==> src/rtl/lc4_arith_pkg.sv <==
// Shared LC4 arithmetic definitions: ALU_CTL opcodes, datapath width and the
// sequencer states of the iterative multiply/divide unit.
package lc4_arith_pkg;

  localparam int unsigned WIDTH = 16;

  localparam logic [15:0] OP_MUL = 16'd1;
  localparam logic [15:0] OP_DIV = 16'd3;
  localparam logic [15:0] OP_MOD = 16'd4;

  typedef enum logic [1:0] {
    IDLE = 2'd0,
    RUN  = 2'd1,
    DONE = 2'd2
  } state_t;

  // Illegal opcodes and division by zero bypass the iteration entirely.
  function automatic logic op_skips_run(input logic [15:0] op, input logic [15:0] b);
    logic is_div;
    is_div = (op == OP_DIV) || (op == OP_MOD);
    return !((op == OP_MUL) || (is_div && (b != '0)));
  endfunction

endpackage

==> src/rtl/lc4_muldiv_step.sv <==
// One combinational iteration of the shared multiply (shift-add) and
// restoring-divide (MSB first) datapath.
module lc4_muldiv_step
  import lc4_arith_pkg::*;
#(
  parameter  int unsigned WIDTH = lc4_arith_pkg::WIDTH,
  localparam int unsigned CW    = $clog2(WIDTH)
) (
  input  logic [15:0]      op,
  input  logic [CW-1:0]    count,
  input  logic [WIDTH-1:0] a,
  input  logic [WIDTH-1:0] b,
  input  logic [WIDTH:0]   acc,
  input  logic [WIDTH-1:0] quo,
  output logic [WIDTH:0]   acc_next,
  output logic [WIDTH-1:0] quo_next
);

  logic [WIDTH-1:0] addend;
  logic [CW-1:0]    msb_idx;
  logic [WIDTH+1:0] rem_sh;
  logic [WIDTH+1:0] divisor;

  always_comb begin
    acc_next = acc;
    quo_next = quo;
    addend   = a << count;
    msb_idx  = CW'(WIDTH - 1) - count;
    rem_sh   = {acc, a[msb_idx]};
    divisor  = {2'b00, b};

    if (op == OP_MUL) begin
      if (b[count]) begin
        acc_next = {1'b0, acc[WIDTH-1:0] + addend};
      end
    end else begin
      // Quotient bits enter at the LSB; after the last step bit 15-count sits in place.
      if (rem_sh >= divisor) begin
        acc_next = (WIDTH + 1)'(rem_sh - divisor);
        quo_next = {quo[WIDTH-2:0], 1'b1};
      end else begin
        acc_next = (WIDTH + 1)'(rem_sh);
        quo_next = {quo[WIDTH-2:0], 1'b0};
      end
    end
  end

endmodule

==> src/rtl/lc4_muldiv_seq.sv <==
// Iterative LC4 multiply/divide unit: valid/ready request, 16 one-bit
// iterations, valid/ready response holding the registered result.
module lc4_muldiv_seq
  import lc4_arith_pkg::*;
#(
  parameter int unsigned WIDTH = lc4_arith_pkg::WIDTH
) (
  input  logic             clk,
  input  logic             rst_n,
  input  logic             i_req_valid,
  output logic             o_req_ready,
  input  logic [15:0]      i_op,
  input  logic [WIDTH-1:0] i_a,
  input  logic [WIDTH-1:0] i_b,
  output logic             o_rsp_valid,
  input  logic             i_rsp_ready,
  output logic [WIDTH-1:0] o_result,
  output logic             o_busy
);

  localparam int unsigned CW = $clog2(WIDTH);

  state_t           state_q, state_d;
  logic [CW-1:0]    cnt_q;
  logic [15:0]      op_q;
  logic [WIDTH-1:0] a_q, b_q;
  logic [WIDTH:0]   acc_q, acc_next;
  logic [WIDTH-1:0] quo_q, quo_next;
  logic [WIDTH-1:0] result_q;
  logic             accept, last_iter;

  assign accept    = i_req_valid && (state_q == IDLE);
  assign last_iter = (cnt_q == CW'(WIDTH - 1));

  lc4_muldiv_step #(.WIDTH(WIDTH)) u_step (
    .op       (op_q),
    .count    (cnt_q),
    .a        (a_q),
    .b        (b_q),
    .acc      (acc_q),
    .quo      (quo_q),
    .acc_next (acc_next),
    .quo_next (quo_next)
  );

  always_ff @(posedge clk or negedge rst_n) begin
    if (!rst_n) begin
      state_q <= IDLE;
    end else begin
      state_q <= state_d;
    end
  end

  always_comb begin
    state_d = state_q;
    unique case (state_q)
      IDLE: if (accept) state_d = op_skips_run(i_op, 16'(i_b)) ? DONE : RUN;
      RUN:  if (last_iter) state_d = DONE;
      DONE: if (i_rsp_ready) state_d = IDLE;
      default: state_d = IDLE;
    endcase
  end

  always_comb begin
    o_req_ready = (state_q == IDLE);
    o_rsp_valid = (state_q == DONE);
    o_busy      = (state_q == RUN);
  end

  always_ff @(posedge clk or negedge rst_n) begin
    if (!rst_n) begin
      cnt_q    <= '0;
      op_q     <= '0;
      a_q      <= '0;
      b_q      <= '0;
      acc_q    <= '0;
      quo_q    <= '0;
      result_q <= '0;
    end else begin
      unique case (state_q)
        IDLE: begin
          if (accept) begin
            op_q  <= i_op;
            a_q   <= i_a;
            b_q   <= i_b;
            cnt_q <= '0;
            acc_q <= '0;
            quo_q <= '0;
            if (op_skips_run(i_op, 16'(i_b))) result_q <= '0;
          end
        end
        RUN: begin
          acc_q <= acc_next;
          quo_q <= quo_next;
          cnt_q <= cnt_q + CW'(1);
          if (last_iter) begin
            if (op_q == OP_MUL)      result_q <= acc_next[WIDTH-1:0];
            else if (op_q == OP_DIV) result_q <= quo_next;
            else                     result_q <= acc_next[WIDTH-1:0];
          end
        end
        default: ;
      endcase
    end
  end

  assign o_result = result_q;

endmodule

==> config.mk <==
export PLATFORM = asap7
export DESIGN_NAME = lc4_muldiv_seq
export DESIGN_NICKNAME = d
export VERILOG_FILES = /design/src/rtl/lc4_arith_pkg.sv /design/src/rtl/lc4_muldiv_step.sv /design/src/rtl/lc4_muldiv_seq.sv
export SDC_FILE = /design/constraint.sdc
export NUM_CORES = 1
export LEC_CHECK = 0
export BUFFER_PORTS_ARGS = -buffer_cell BUFx2_ASAP7_75t_R
export CAP_MARGIN = 20
export CELL_PAD_IN_SITES_DETAIL_PLACEMENT = 0
export CELL_PAD_IN_SITES_GLOBAL_PLACEMENT = 1
export CORE_UTILIZATION = 45
export CORNER = BC
export CTS_CLUSTER_DIAMETER = 50
export DETAILED_ROUTE_END_ITERATION = 10
export HOLD_SLACK_MARGIN = 6.0
export PLACE_DENSITY_LB_ADDON = 0.1
export SYNTH_ARGS = -nofsm -noshare
export SYNTH_HDL_FRONTEND = slang
export SYNTH_HIERARCHICAL = 1
export SYNTH_MINIMUM_KEEP_SIZE = 0
export SYNTH_SLANG_ARGS = --single-unit
==> constraint.sdc <==
# times in ps, capacitances in fF
create_clock -name clk -period 460 [get_ports clk]
set_clock_uncertainty 20 [all_clocks]
set_input_delay 23 -clock clk [delete_from_list [all_inputs] [get_ports clk]]
set_output_delay 23 -clock clk [all_outputs]
set_load 2 [all_outputs]
==> results of run 1 <==
## final timing paths
kind | from | to | slack, ps | cells after the start
max in group asynchronous | rst_n | cnt_q[1] | 339 | 6
max reg2reg | cnt_q[1] | o_result[13] | -22 | 23
max | cnt_q[1] | o_result[13] | -22 | 23
min | i_op[7] | op_q[7] | 10 | 6
min reg2reg | quo_q[15] | quo_q[15] | 27 | 2
min in group asynchronous | rst_n | op_q[15] | 12 | 7
## kinds of logic (layout without fill, tap and decap cells)
kind of cell	after synthesis	in the layout	share of synthesized area [%]
adders and majority gates	26	26	2.62
other	1	103	0.0316
and+or+nand+nor	327	327	22.0
AOI/OAI and AO/OA	375	375	31.8
xor gates and xnor gates	49	49	5.71
buffers and inverters	237	572	9.63
DFF	103	103	28.2
## synth_stat cells (4+ instances only)
master       number
NAND2x1          59
OR5x1             6
NOR2x1           65
OR4x1            22
OAI21x1          18
DFFASRHQNx1     103
OA31x2           11
NOR3x1            4
BUFx3             5
AO21x1          120
AOI21x1          13
AND5x1            6
XNOR2x2          43
OR2x2            19
AND4x1           14
AO221x1           8
INVx1           155
OR3x1            31
AND2x2           54
AO32x1           37
AOI211x1          8
AO211x2          14
BUFx2            65
MAJx2            23
BUFx4f            4
AO22x1            6
OA21x2           84
NAND3x1           7
OA211x2          33
AND3x1           37
AO31x2            7
BUFx6f            5
## layer usage
metal	routed length, um	share of wire, %	vias to the layer above	track usage (%)
M7	0	0	-	0
M6	0	0	0	0
M5	75	2.1	0	2.23
M4	249	6.9	68	1.91
M3	1780	50	622	23.2
M2	1480	41	6713	27.8
M1	-	-	4655	-
## metrics by stage
step / instances / hold WS, ps / setup WS [ps]
after detailed placement: 1432 / 17.8 / -21.7
after global routing: 1683 / 7.30 / -34.2
after floorplan: 1220 / -13.9 / -39.0
final: 1683 / 9.98 / -22.2
after global placement: 1432 / 17.7 / -18.8
after CTS: 1679 / 6.35 / -23.1
## power breakdown
group | switching, mW | internal, mW | total (mW) | leakage [nW]
logic | 0.296 | 0.306 | 0.602 | 92.0
clock network | 0.131 | 0.0748 | 0.206 | 1.42
registers | 0.0304 | 0.305 | 0.335 | 11.3
total | 0.457 | 0.686 | 1.14 | 105
## worst max-delay path: stages (launching register included)
cell	delay (ps)
DFFASRHQNx1	49
INVx2	15
BUFx12f	18
NAND2x2	7
OA211x2	27
OA21x2	19
OR2x2	16
AO21x2	20
NAND2x2	11
FAx1	19
MAJx2	27
OAI21x1	13
AO31x2	19
AND3x1	18
OR3x1	17
NOR3x1	20
BUFx3	21
OR4x1	26
AO21x1	17
NAND2x1	9
OR2x2	15
OA21x2	15
OA21x2	16
OA21x2	15
## sequential cells by signal (all words and copies together), names as in the netlist
name	cells
acc_q	17
a_q	16
quo_q	16
cnt_q	4
state_q	2
o_result	16
op_q	16
b_q	16
## layout make-up
type / count / area [um^2] / share of cell area [%]
multi-input cells: 777 / 86.2 / 49.6
clock inverters: 5 / 0.933 / 0.537
tie cells: 103 / 4.51 / 2.60
well taps: 128 / 3.73 / 2.15
clock buffers: 11 / 1.22 / 0.705
inverters: 158 / 7.00 / 4.03
flip-flops and latches: 103 / 39.0 / 22.5
repair buffers: 398 / 31.0 / 17.9
## what timing repair did
item	CTS	global route
gates cloned	1	0
hold buffers	230	0
pin swaps	4	1
endpoints found under the hold margin	112	0
setup endpoints to repair	17	23
gates resized for setup	7	3
setup buffers	0	4
==> summary by stage, run 1 <==
Layout
In the final layout, the share of cells above drive strength 1 is 46.8%. The filler cells instantiated in the layout total between 1500 and 2000. At the end of the flow the core is filled with cells to a little under three fifths. After routing the design area is between 150 and 200 um^2. Leaving out fill and tap cells, the most frequent cells in the layout are BUFx2 (301), INVx1 (152), AO21x1 (119). The count of inserted antenna diode cells is 0. The net count of the finished layout is between 1500 and 2000. The most frequent standard cell in the layout excluding fill and tap cells is BUFx2.

The growth of design area from synthesis to finish is 25.4%.

Logic synthesis
After synthesis, the share of flip-flops with an asynchronous set or reset is 100%. The post-synthesis cell type count is 47. After synthesis, the cell types taking the most area are DFFASRHQNx1 (28%), AO21x1 (7.6%), OA21x2 (6.2%). For this run, the number of Yosys warnings is 33.

Synthesis produced a netlist whose cell count is between 1000 and 1500. The mean instance size in the synthesized netlist is 0.124 um^2. The library cell occupying the most area in the post-synthesis netlist is DFFASRHQNx1. After synthesis, flip-flops and latches occupy roughly 28% of the total area. The top cell type by area accounts for 28.2% of the synthesized area.

In this run, synthesis produced a sequential element count of 103. The post-synth design cell area is 138 um^2. The primary flip-flop cell chosen by synthesis mapping is DFFASRHQNx1.

Global route
Entering global routing, the biggest net connects between 70 and 80 pins. The remaining global-route overflow is 0. The number of global-route vias before repair is 11000. The global-route total usage across every layer is 11.4%. The first global-routing pass estimated around 5600 um of wire.

Power and ir drop
The overall power after layout is 1.14 mW. The power density over the cells is 6580 nW/um^2. The peak supply drop is 2760 uV. For this design the static power due to leakage is 105 nW.

STA
The final hold violation count is 0. Setup repair after global routing could not meet its margin everywhere. The portion of the clock cycle consumed by the worst path in the final layout is 105%. For the finished layout, the period the worst path requires is approximately 480 ps.

Setup violations remaining at the end of the flow were counted as 17. Measured against its own limit, the worst slew margin works out to 38.6%. In the final timing run, aggregate negative setup slack is -189 ps. For the pin with the worst max-slew slack, the measured transition is between 150 and 200 ps.

The number of max-slew violations in the final report is 0. The maximum achievable frequency is 2070 MHz. The final setup slack of the worst path is -22.2 ps.

Die
The die covers around 380 um^2. In this run the vertical extent of the chip is a little under 20 um. Once the floorplan was initialized, standard cells occupied 45.8% of the core. The I/O pin count is 71. The cell row count is 64.

The floorplan step set the die width to just under 20 um. The region available for standard cell placement spans 302 um^2.

Outcome
The checks that failed: negative setup slack. The flow ran to the end, but the final reports show violations.

Detailed routing
The final layout contains routed wiring with a total length of about 3600 um. The average detailed-routed wire length per instance is 2.13 um. The number of antenna-violating nets in the routed design is 0.

The detailed router finished its first iteration with roughly 340 violations. In the routed layout, each cell is associated on average with a via count of approximately 7.2. The detailed-routing iteration count for the pre-antenna-repair pass is 4.

After detailed routing, the number of remaining DRC violations is 0. The detailed router placed 12100 vias in this run.

Clock tree
The clock latency on the worst-skew pair is 55 ps. CTS placed an instance of BUFx4 at the clock tree root. In this run the number of H-tree levels came out at 3.

TritonCTS built the clock tree. The number of sinks handled by clock tree synthesis is 103. The clock transition at the register clock pins on the worst setup and hold paths after CTS is 23 ps. The clock passes through at most 2 buffers. Counting the buffers created by CTS gives 9.

Setup path
STA classifies the critical path startpoint as a flip-flop. The maximum fanout count along the critical path is 12. Data on the critical path arrives at its endpoint at 503 ps. The data required time of the critical path is approximately 480 ps.

STA classifies the critical path endpoint as a flip-flop. The worst setup path is of the flip-flop to flip-flop kind.

Run
Across the run, the number of max-cap violations was 0.

Worst hold path
The class of the tightest hold or removal check is primary input to flip-flop.

Place
The final weighted congestion of routability-driven global placement is 0.585. The standard cell area after detailed placement is approximately 150 um^2. Port buffering added 70 buffers.

Detailed placement ended at an HPWL of around 2600 um.
Note: power is estimated with default switching activity, not from simulation.
==> inputs of run 2 (changes only) <==
- CELL_PAD_IN_SITES_DETAIL_PLACEMENT: 0 -> 1
- CELL_PAD_IN_SITES_GLOBAL_PLACEMENT: 1 -> 2
- CORE_UTILIZATION: 45 -> 37
==> run 2 against run 1 <==
The flow still finishes with violations (negative setup slack). Non-clock buffer count increased by 23. Largest power group unchanged. Largest cell class unchanged. Hold slack improved by 1.3 ps. Critical path type unchanged. First-iteration DRC count decreased by 23%. Clock-buffer cell count increased by 1. Routed wire length increased by 17%.
==> summary by stage, run 2 (synthesized netlist as in run 1, its figures left out) <==
Setup path
The cell type of the slowest stage on the worst timing path is DFFASRHQNx1. The worst stage delay on the critical path is 49 ps (about the same). The arrival time at the worst endpoint is 505 ps (+2 ps). The maximum fanout count along the critical path was 6 (-6). The kind of critical path is flip-flop to flip-flop. The critical path goes through INVx2 > BUFx12f > NAND2x2 > OA211x2 > OR3x1 > AND3x1 > AO21x2 > NAND2x2 > FAx1 > MAJx2 > OAI21x1 > AO31x2 > AND3x1 > OR3x1 > NOR3x1 > INVx2 > BUFx6f > AND3x1 > OR3x1 > OA21x2 > AND3x1 > AO22x1 > OA21x2. The count of buffer and inverter cells on the critical path is 4 (+1). The cell family contributing the most delay on the critical path is simple AND/OR/NAND/NOR gates. The endpoint type of the worst setup path is a flip-flop. The data required time of the critical path came to 480 ps (about the same). The most frequent cell on the critical path is AND3x1. The nature of the critical path startpoint is a flip-flop.

STA
The worst hold slack after final layout is 11.3 ps (+1.29 ps). The final setup slack of the worst path is -25.5 ps (-3.25 ps). The portion of the clock cycle consumed by the worst path in the final layout came to 106% (+0.71 points). The maximum achievable frequency is 2060 MHz (-0.67%). The count of endpoints failing setup in the final report is 19 (+2).

The final hold violation count is 0 (unchanged). The clock period minus final worst setup slack was 485 ps (+3.25 ps). The slew at the pin closest to its max-slew limit is 190 ps (-6.51 ps). The number of max-slew violations in the final report is 0 (unchanged). Setup repair after global routing could not meet its margin everywhere. The max-slew headroom at the worst pin is 40.6% (+2.0 points).

Layout
The number of flip-flops in the largest register is 17 (unchanged). The final-layout fill cell count was 2649 (+63%). The growth of design area from synthesis to finish is 27.4%.

The layout net count came to 1628 (+1.4%). The most frequent standard cell in the layout excluding fill and tap cells is BUFx2. The number of non-filler instances in the completed layout is 1720 (+2.2%). The final instance area came to 176 um^2 (+1.6%).

The register with the most flip-flops in the final layout is acc_q. The proportion of layout cells with a drive suffix above 1 is 47.5% (+0.78 points). The count of inserted antenna diode cells is 0 (unchanged).

In the layout the commonest cells are BUFx2 (317), INVx1 (152), AO21x1 (119).

Clock tree
The clock tree from TritonCTS is built. The number of buffers created by CTS is 9 (unchanged). The number of H-tree levels came to 3 (unchanged).

The clock latency on the worst-skew pair was 55 ps (about the same). The cell at the root of the clock tree is BUFx4. The number of buffers on the longest clock path is 2 (unchanged). The number of sinks handled by clock tree synthesis is 103 (unchanged). The clock transition at the register clock pins on the worst setup and hold paths after CTS was 27 ps (+4 ps).

Place
The total instance count after detailed placement is 1446 (+0.98%). The standard cell area after detailed placement came to 154 um^2 (+0.34%). The worst setup timing slack at the placement stage came to -29.9 ps (-8.19 ps).

The count of input and output buffers is 70 (unchanged). The detailed-placement wirelength estimate is 2870 um (+12%). The final weighted congestion of routability-driven global placement is 0.597 (+1.9%).

Die
The die outline width is 21.3 um (+9.2%). The area of the core region is 370 um^2 (+22%). The die extent in y is 21.3 um (+9.2%).

The effective utilization at floorplan is 37.5% (-8.3 points). The I/O pin count is 71 (unchanged). The total die area is 455 um^2 (+19%). The cell row count is 71 (+11%).

Detailed routing
The overall routed net length is 4210 um (+17%). The number of DRC markers in iteration 0 came to 261 (-23%). The number of remaining DRC errors is 0 (unchanged).

The detailed-routing iteration count for the pre-antenna-repair pass is 4 (unchanged). The detailed-route vias per instance is 7.21 (+0.67%). The number of antenna-violating nets in the routed design was 0 (unchanged). The detailed-route via count is 12400 (+2.9%). The average detailed-routed wire length per instance came to 2.45 um (+15%).

Global route
The remaining global-route overflow is 0 (unchanged). The number of global-route vias before repair is 11600 (+5.1%). The global-route total usage across every layer came to 11.2% (-0.18 points). The maximum number of pins on one net before global-route repair is 55 (-27%). The global-route wire length before repair came to 6460 um (+15%).

Power and ir drop
The peak supply drop is 1770 uV (-36%). The leakage power of the design is 107 nW (+2.2%). The overall power after layout was 1.17 mW (+2.0%). The power density over the cells is 6610 nW/um^2 (+0.41%).

Run
The number of max-cap violations is 0 (unchanged).

Outcome
The final reports fail on negative setup slack. The flow ran to the end, but the final reports show violations.

Worst hold path
The class of the tightest hold or removal check is primary input to async pin.
run 2: cell types whose count changed in the layout (fill, tap and decap cells not counted), moves of 2 or more:
cell	delta
AND2x2	-2
AND2x4	+2
BUFx2	+16
BUFx3	+2
BUFx4	-2
BUFx6f	+6
run 2: what timing repair did:
action / in CTS / in global routing
setup buffers: 7 / 4
gates resized for setup: 15 / 5
gates cloned: 2 / 0
endpoints found under the setup margin: 27 / 33
endpoints found under the hold margin: 104 / 0
hold buffers: 246 / 0
pin swaps: 28 / 6
run 2: cell type report:
type / count / area (um^2) / area share (%)
clock inverters: 4 / 0.816 / 0.463
multi-input cells: 777 / 86.3 / 48.9
inverters: 158 / 7.00 / 3.97
flip-flops and latches: 103 / 39.0 / 22.1
well taps: 142 / 4.14 / 2.35
clock buffers: 12 / 1.46 / 0.826
repair buffers: 421 / 33.1 / 18.8
tie cells: 103 / 4.51 / 2.55
run 2: worst reg2reg max path, delay by kind of cell (launching register included):
family / cells / stage delay, ps
adder cells (fa/ha/maj): 2 / 45
flip-flops: 1 / 49
buffers and inverters: 4 / 67
AND/OR/NAND/NOR: 10 / 161
AO/OA/AOI/OAI: 7 / 130
run 2: where the power goes:
| part | switching, mW | internal (mW) |
|---|---|---|
| clock network | 0.125 | 0.0864 |
| registers | 0.0326 | 0.305 |
| logic | 0.307 | 0.310 |
| total | 0.465 | 0.701 |
run 2: worst paths after layout:
check	cells after the start	start	endpoint	slack, ps
max	23	cnt_q[1]	o_result[0]	-25
min	7	rst_n	op_q[9]	11
max reg2reg	23	cnt_q[1]	o_result[0]	-25
min reg2reg	2	quo_q[15]	quo_q[15]	27
max in group asynchronous	6	rst_n	a_q[3]	336
min in group clk	7	i_rsp_ready	state_q[1]	12
run 2: per-stage QoR:
step	setup TNS (ps)	util (%)
after floorplan	-544	-
after global placement	-245	41.8
after detailed placement	-363	41.8
after CTS	-363	47.6
after global routing	-682	47.7
final	-323	47.7
run 2: layer usage:
metal	up-vias	GRT usage, %	wire, um
M3	573	23.2	2110
M1	4701	-	-
M4	55	1.92	243
M6	0	0	0
M5	0	2.10	72
M2	7077	27.0	1790
M7	-	0	0
==> inputs of run 3 (changes only) <==
- CORE_MARGIN: default -> 2
- CORE_UTILIZATION: 37 -> 41
- clock period: 460 -> 500 ps (I/O delays scaled with it)
==> run 3 against run 2 <==
The flow now finishes without violations. Core utilization is 3.0 points higher. Total power shrank 12%. Via count down 2.9%. Clock power fell by 14%. Final cell count decreased by 5.4%. Die area increased by 9.9%. Critical path depth fell by 3. Global-route usage is 1.4 points lower. Clock-buffer cell count shrank 1. Sequential power is 7.7% lower. Design area down 4.8%.
==> summary by stage, run 3 (synthesized netlist as in run 1, its figures left out) <==
Clock tree
The clock tree from TritonCTS is built. The number of H-tree levels came to 3 (unchanged). The number of buffers on the longest clock path is 2 (unchanged). The clock transition at the register clock pins on the worst setup and hold paths after CTS is 24 ps (-4 ps).

The number of sinks handled by clock tree synthesis is 103 (unchanged). The clock latency on the worst-skew pair is 56 ps (about the same). The number of buffers created by CTS was 9 (unchanged). The cell at the root of the clock tree is BUFx4.

Power and ir drop
The peak supply drop is 1880 uV (+6.0%). The switching share of power was 41.3% (+1.5 points). The clock share of power is 17.8% (-0.4 points). The cell-internal power is 0.600 mW (-14%). The overall power after layout is 1.02 mW (-12%). The net switching power of the design is 0.423 mW (-9.0%). The leakage power of the design was 98.6 nW (-7.8%). The portion of total power attributed to sequential cells is 30.5% (+1.5 points). The share of power burned in combinational logic was 51.7% (-1.2 points). The power density over the cells is 6100 nW/um^2 (-7.8%).

Setup path
The data required time of the critical path is 521 ps (+41 ps). The arrival time at the worst endpoint was 509 ps (+4 ps). The worst stage delay on the critical path was 49 ps (about the same). Walking the worst path, the cells encountered are INVx2 > BUFx6f > BUFx3 > NOR2x1 > AND5x1 > AO211x2 > AO21x1 > AND2x2 > FAx1 > OA31x2 > OA21x2 > OA31x2 > OA211x2 > XNOR2x2 > AND2x2 > XNOR2x1 > OA21x2 > OA21x2 > OA21x2 > OA21x2. The maximum fanout count along the critical path is 17 (+11).

The cell type of the slowest stage on the worst timing path is DFFASRHQNx1. The nature of the critical path startpoint is a flip-flop. By startpoint and endpoint, the worst setup path is classified as flip-flop to flip-flop.

STA classifies the critical path endpoint as a flip-flop. The most frequent cell on the critical path is OA21x2.

Layout
The share of the core filled with cells is 50.7% (+3.0 points). The register with the highest flop count is acc_q. The number of non-filler instances in the completed layout came to 1627 (-5.4%). The count of inserted antenna diode cells came to 0 (unchanged). The area taken by multi-input logic gates is 86.0 um^2 (-0.34%). The number of flip-flops in the largest register is 17 (unchanged).

The proportion of layout cells with a drive suffix above 1 was 44.3% (-3.2 points). The final instance area is 168 um^2 (-4.8%). The library cell used most frequently in the layout, excluding fill and tap cells, is BUFx2.

The flip-flop and latch area is 39.0 um^2 (unchanged). In the layout the commonest cells are BUFx2 (287), INVx1 (152), AO21x1 (119). The final-layout fill cell count is 2436 (-8.0%). The growth of design area from synthesis to finish is 21.3%.

The layout net count came to 1543 (-5.2%).

Detailed routing
The detailed-routing iteration count for the pre-antenna-repair pass is 4 (unchanged). The number of antenna-violating nets in the routed design is 0 (unchanged). The number of DRC markers in iteration 0 is 284 (+8.8%). The overall routed net length is 4170 um (-1.1%). The number of remaining DRC errors is 0 (unchanged). The detailed-route vias per instance is 7.40 (+2.7%). The detailed-route via count was 12000 (-2.9%). The average detailed-routed wire length per instance is 2.56 um (+4.6%).

Run
The number of max-cap violations came to 0 (unchanged).

Die
The area of the core region is 331 um^2 (-10%). The I/O pin count came to 71 (unchanged). The cell row count came to 67 (-5.6%). The total die area is 501 um^2 (+9.9%). The effective utilization at floorplan is 41.8% (+4.3 points). The die extent in y is 22.4 um (+4.8%). The die outline width came to 22.4 um (+4.8%).

Place
The final weighted congestion of routability-driven global placement is 0.571 (-4.3%). The standard cell area after detailed placement is 149 um^2 (-3.2%). The worst setup timing slack at the placement stage is 9.75 ps (+39.6 ps). The detailed-placement wirelength estimate is 2810 um (-2.0%). The count of input and output buffers is 70 (unchanged). The total instance count after detailed placement is 1386 (-4.1%).

STA
The worst hold slack after final layout came to 6.71 ps (-4.56 ps). The final setup slack of the worst path is 12.3 ps (+37.7 ps). The final hold violation count came to 0 (unchanged).

The slew at the pin closest to its max-slew limit is 171 ps (-19.4 ps). The maximum achievable frequency is 2050 MHz (-0.46%). The max-slew headroom at the worst pin was 46.7% (+6.1 points).

The total negative setup slack was 0 ps (+323 ps). The portion of the clock cycle consumed by the worst path in the final layout is 97.5% (-8.0 points). The count of endpoints failing setup in the final report is 0 (-19). The clock period minus final worst setup slack is 488 ps (+2.25 ps). The number of max-slew violations in the final report is 0 (unchanged).

Global route
The maximum number of pins on one net before global-route repair is 73 (+33%). The remaining global-route overflow is 0 (unchanged). The global-route wire length before repair is 6310 um (-2.2%). The global-route total usage across every layer is 9.80% (-1.4 points). The number of global-route vias before repair is 11200 (-3.0%).

Outcome
The run finished with clean final reports.

Worst hold path
The class of the tightest hold or removal check is primary input to async pin.
[run 3: critical path, delay by kind of cell, from the launching register on]
family / cells / cell delay [ps]
AOI/OAI and AO/OA: 10 / 194
xor gates and xnor gates: 2 / 37
and+or+nand+nor: 4 / 87
adders and majority gates: 1 / 26
buffers and inverters: 3 / 57
DFF: 1 / 49
[run 3: per-layer routing]
layer	GRT usage (%)	vias to the layer above	wire (um)
M5	1.69	0	68
M1	-	4531	-
M7	0	-	0
M6	0	0	0
M2	22.6	6913	1710
M3	20.6	548	2100
M4	2.33	55	292
[run 3: final timing paths]
path                           start           end  slack [ps]  depth (start not counted)
max                         cnt_q[1]  o_result[12]          12                         20
min                            rst_n       op_q[5]           7                          5
max reg2reg                 cnt_q[1]  o_result[12]          12                         20
min reg2reg                quo_q[15]     quo_q[15]          27                          2
max in group asynchronous      rst_n      quo_q[9]         404                          5
min in group clk             i_b[15]       b_q[15]           9                          6
[run 3: power groups by stage]
stage                     combinational [mW]  sequential (mW)  clock (mW)
final                                  0.529            0.312       0.182
after global routing                   0.552            0.314       0.193
after CTS                              0.517            0.310       0.184
after detailed placement               0.456            0.318           0
after global placement                 0.455            0.317           0
after floorplan                        0.383            0.313           0
[run 3: cell type report]
cell class / count / share of cell area [%]
multi-input combinational: 777 / 51.3
sequential: 103 / 23.3
tie: 103 / 2.68
tap: 134 / 2.33
clock buffer: 11 / 0.695
timing repair buffer: 336 / 15.2
clock inverter: 5 / 0.417
inverter: 158 / 4.17
[run 3: timing repair]
action                                  in CTS  in global routing
hold buffers                               215                  0
hold endpoints to repair                   101                  0
setup buffers                                0                  9
resized for setup                            0                  1
endpoints found under the setup margin       0                 12
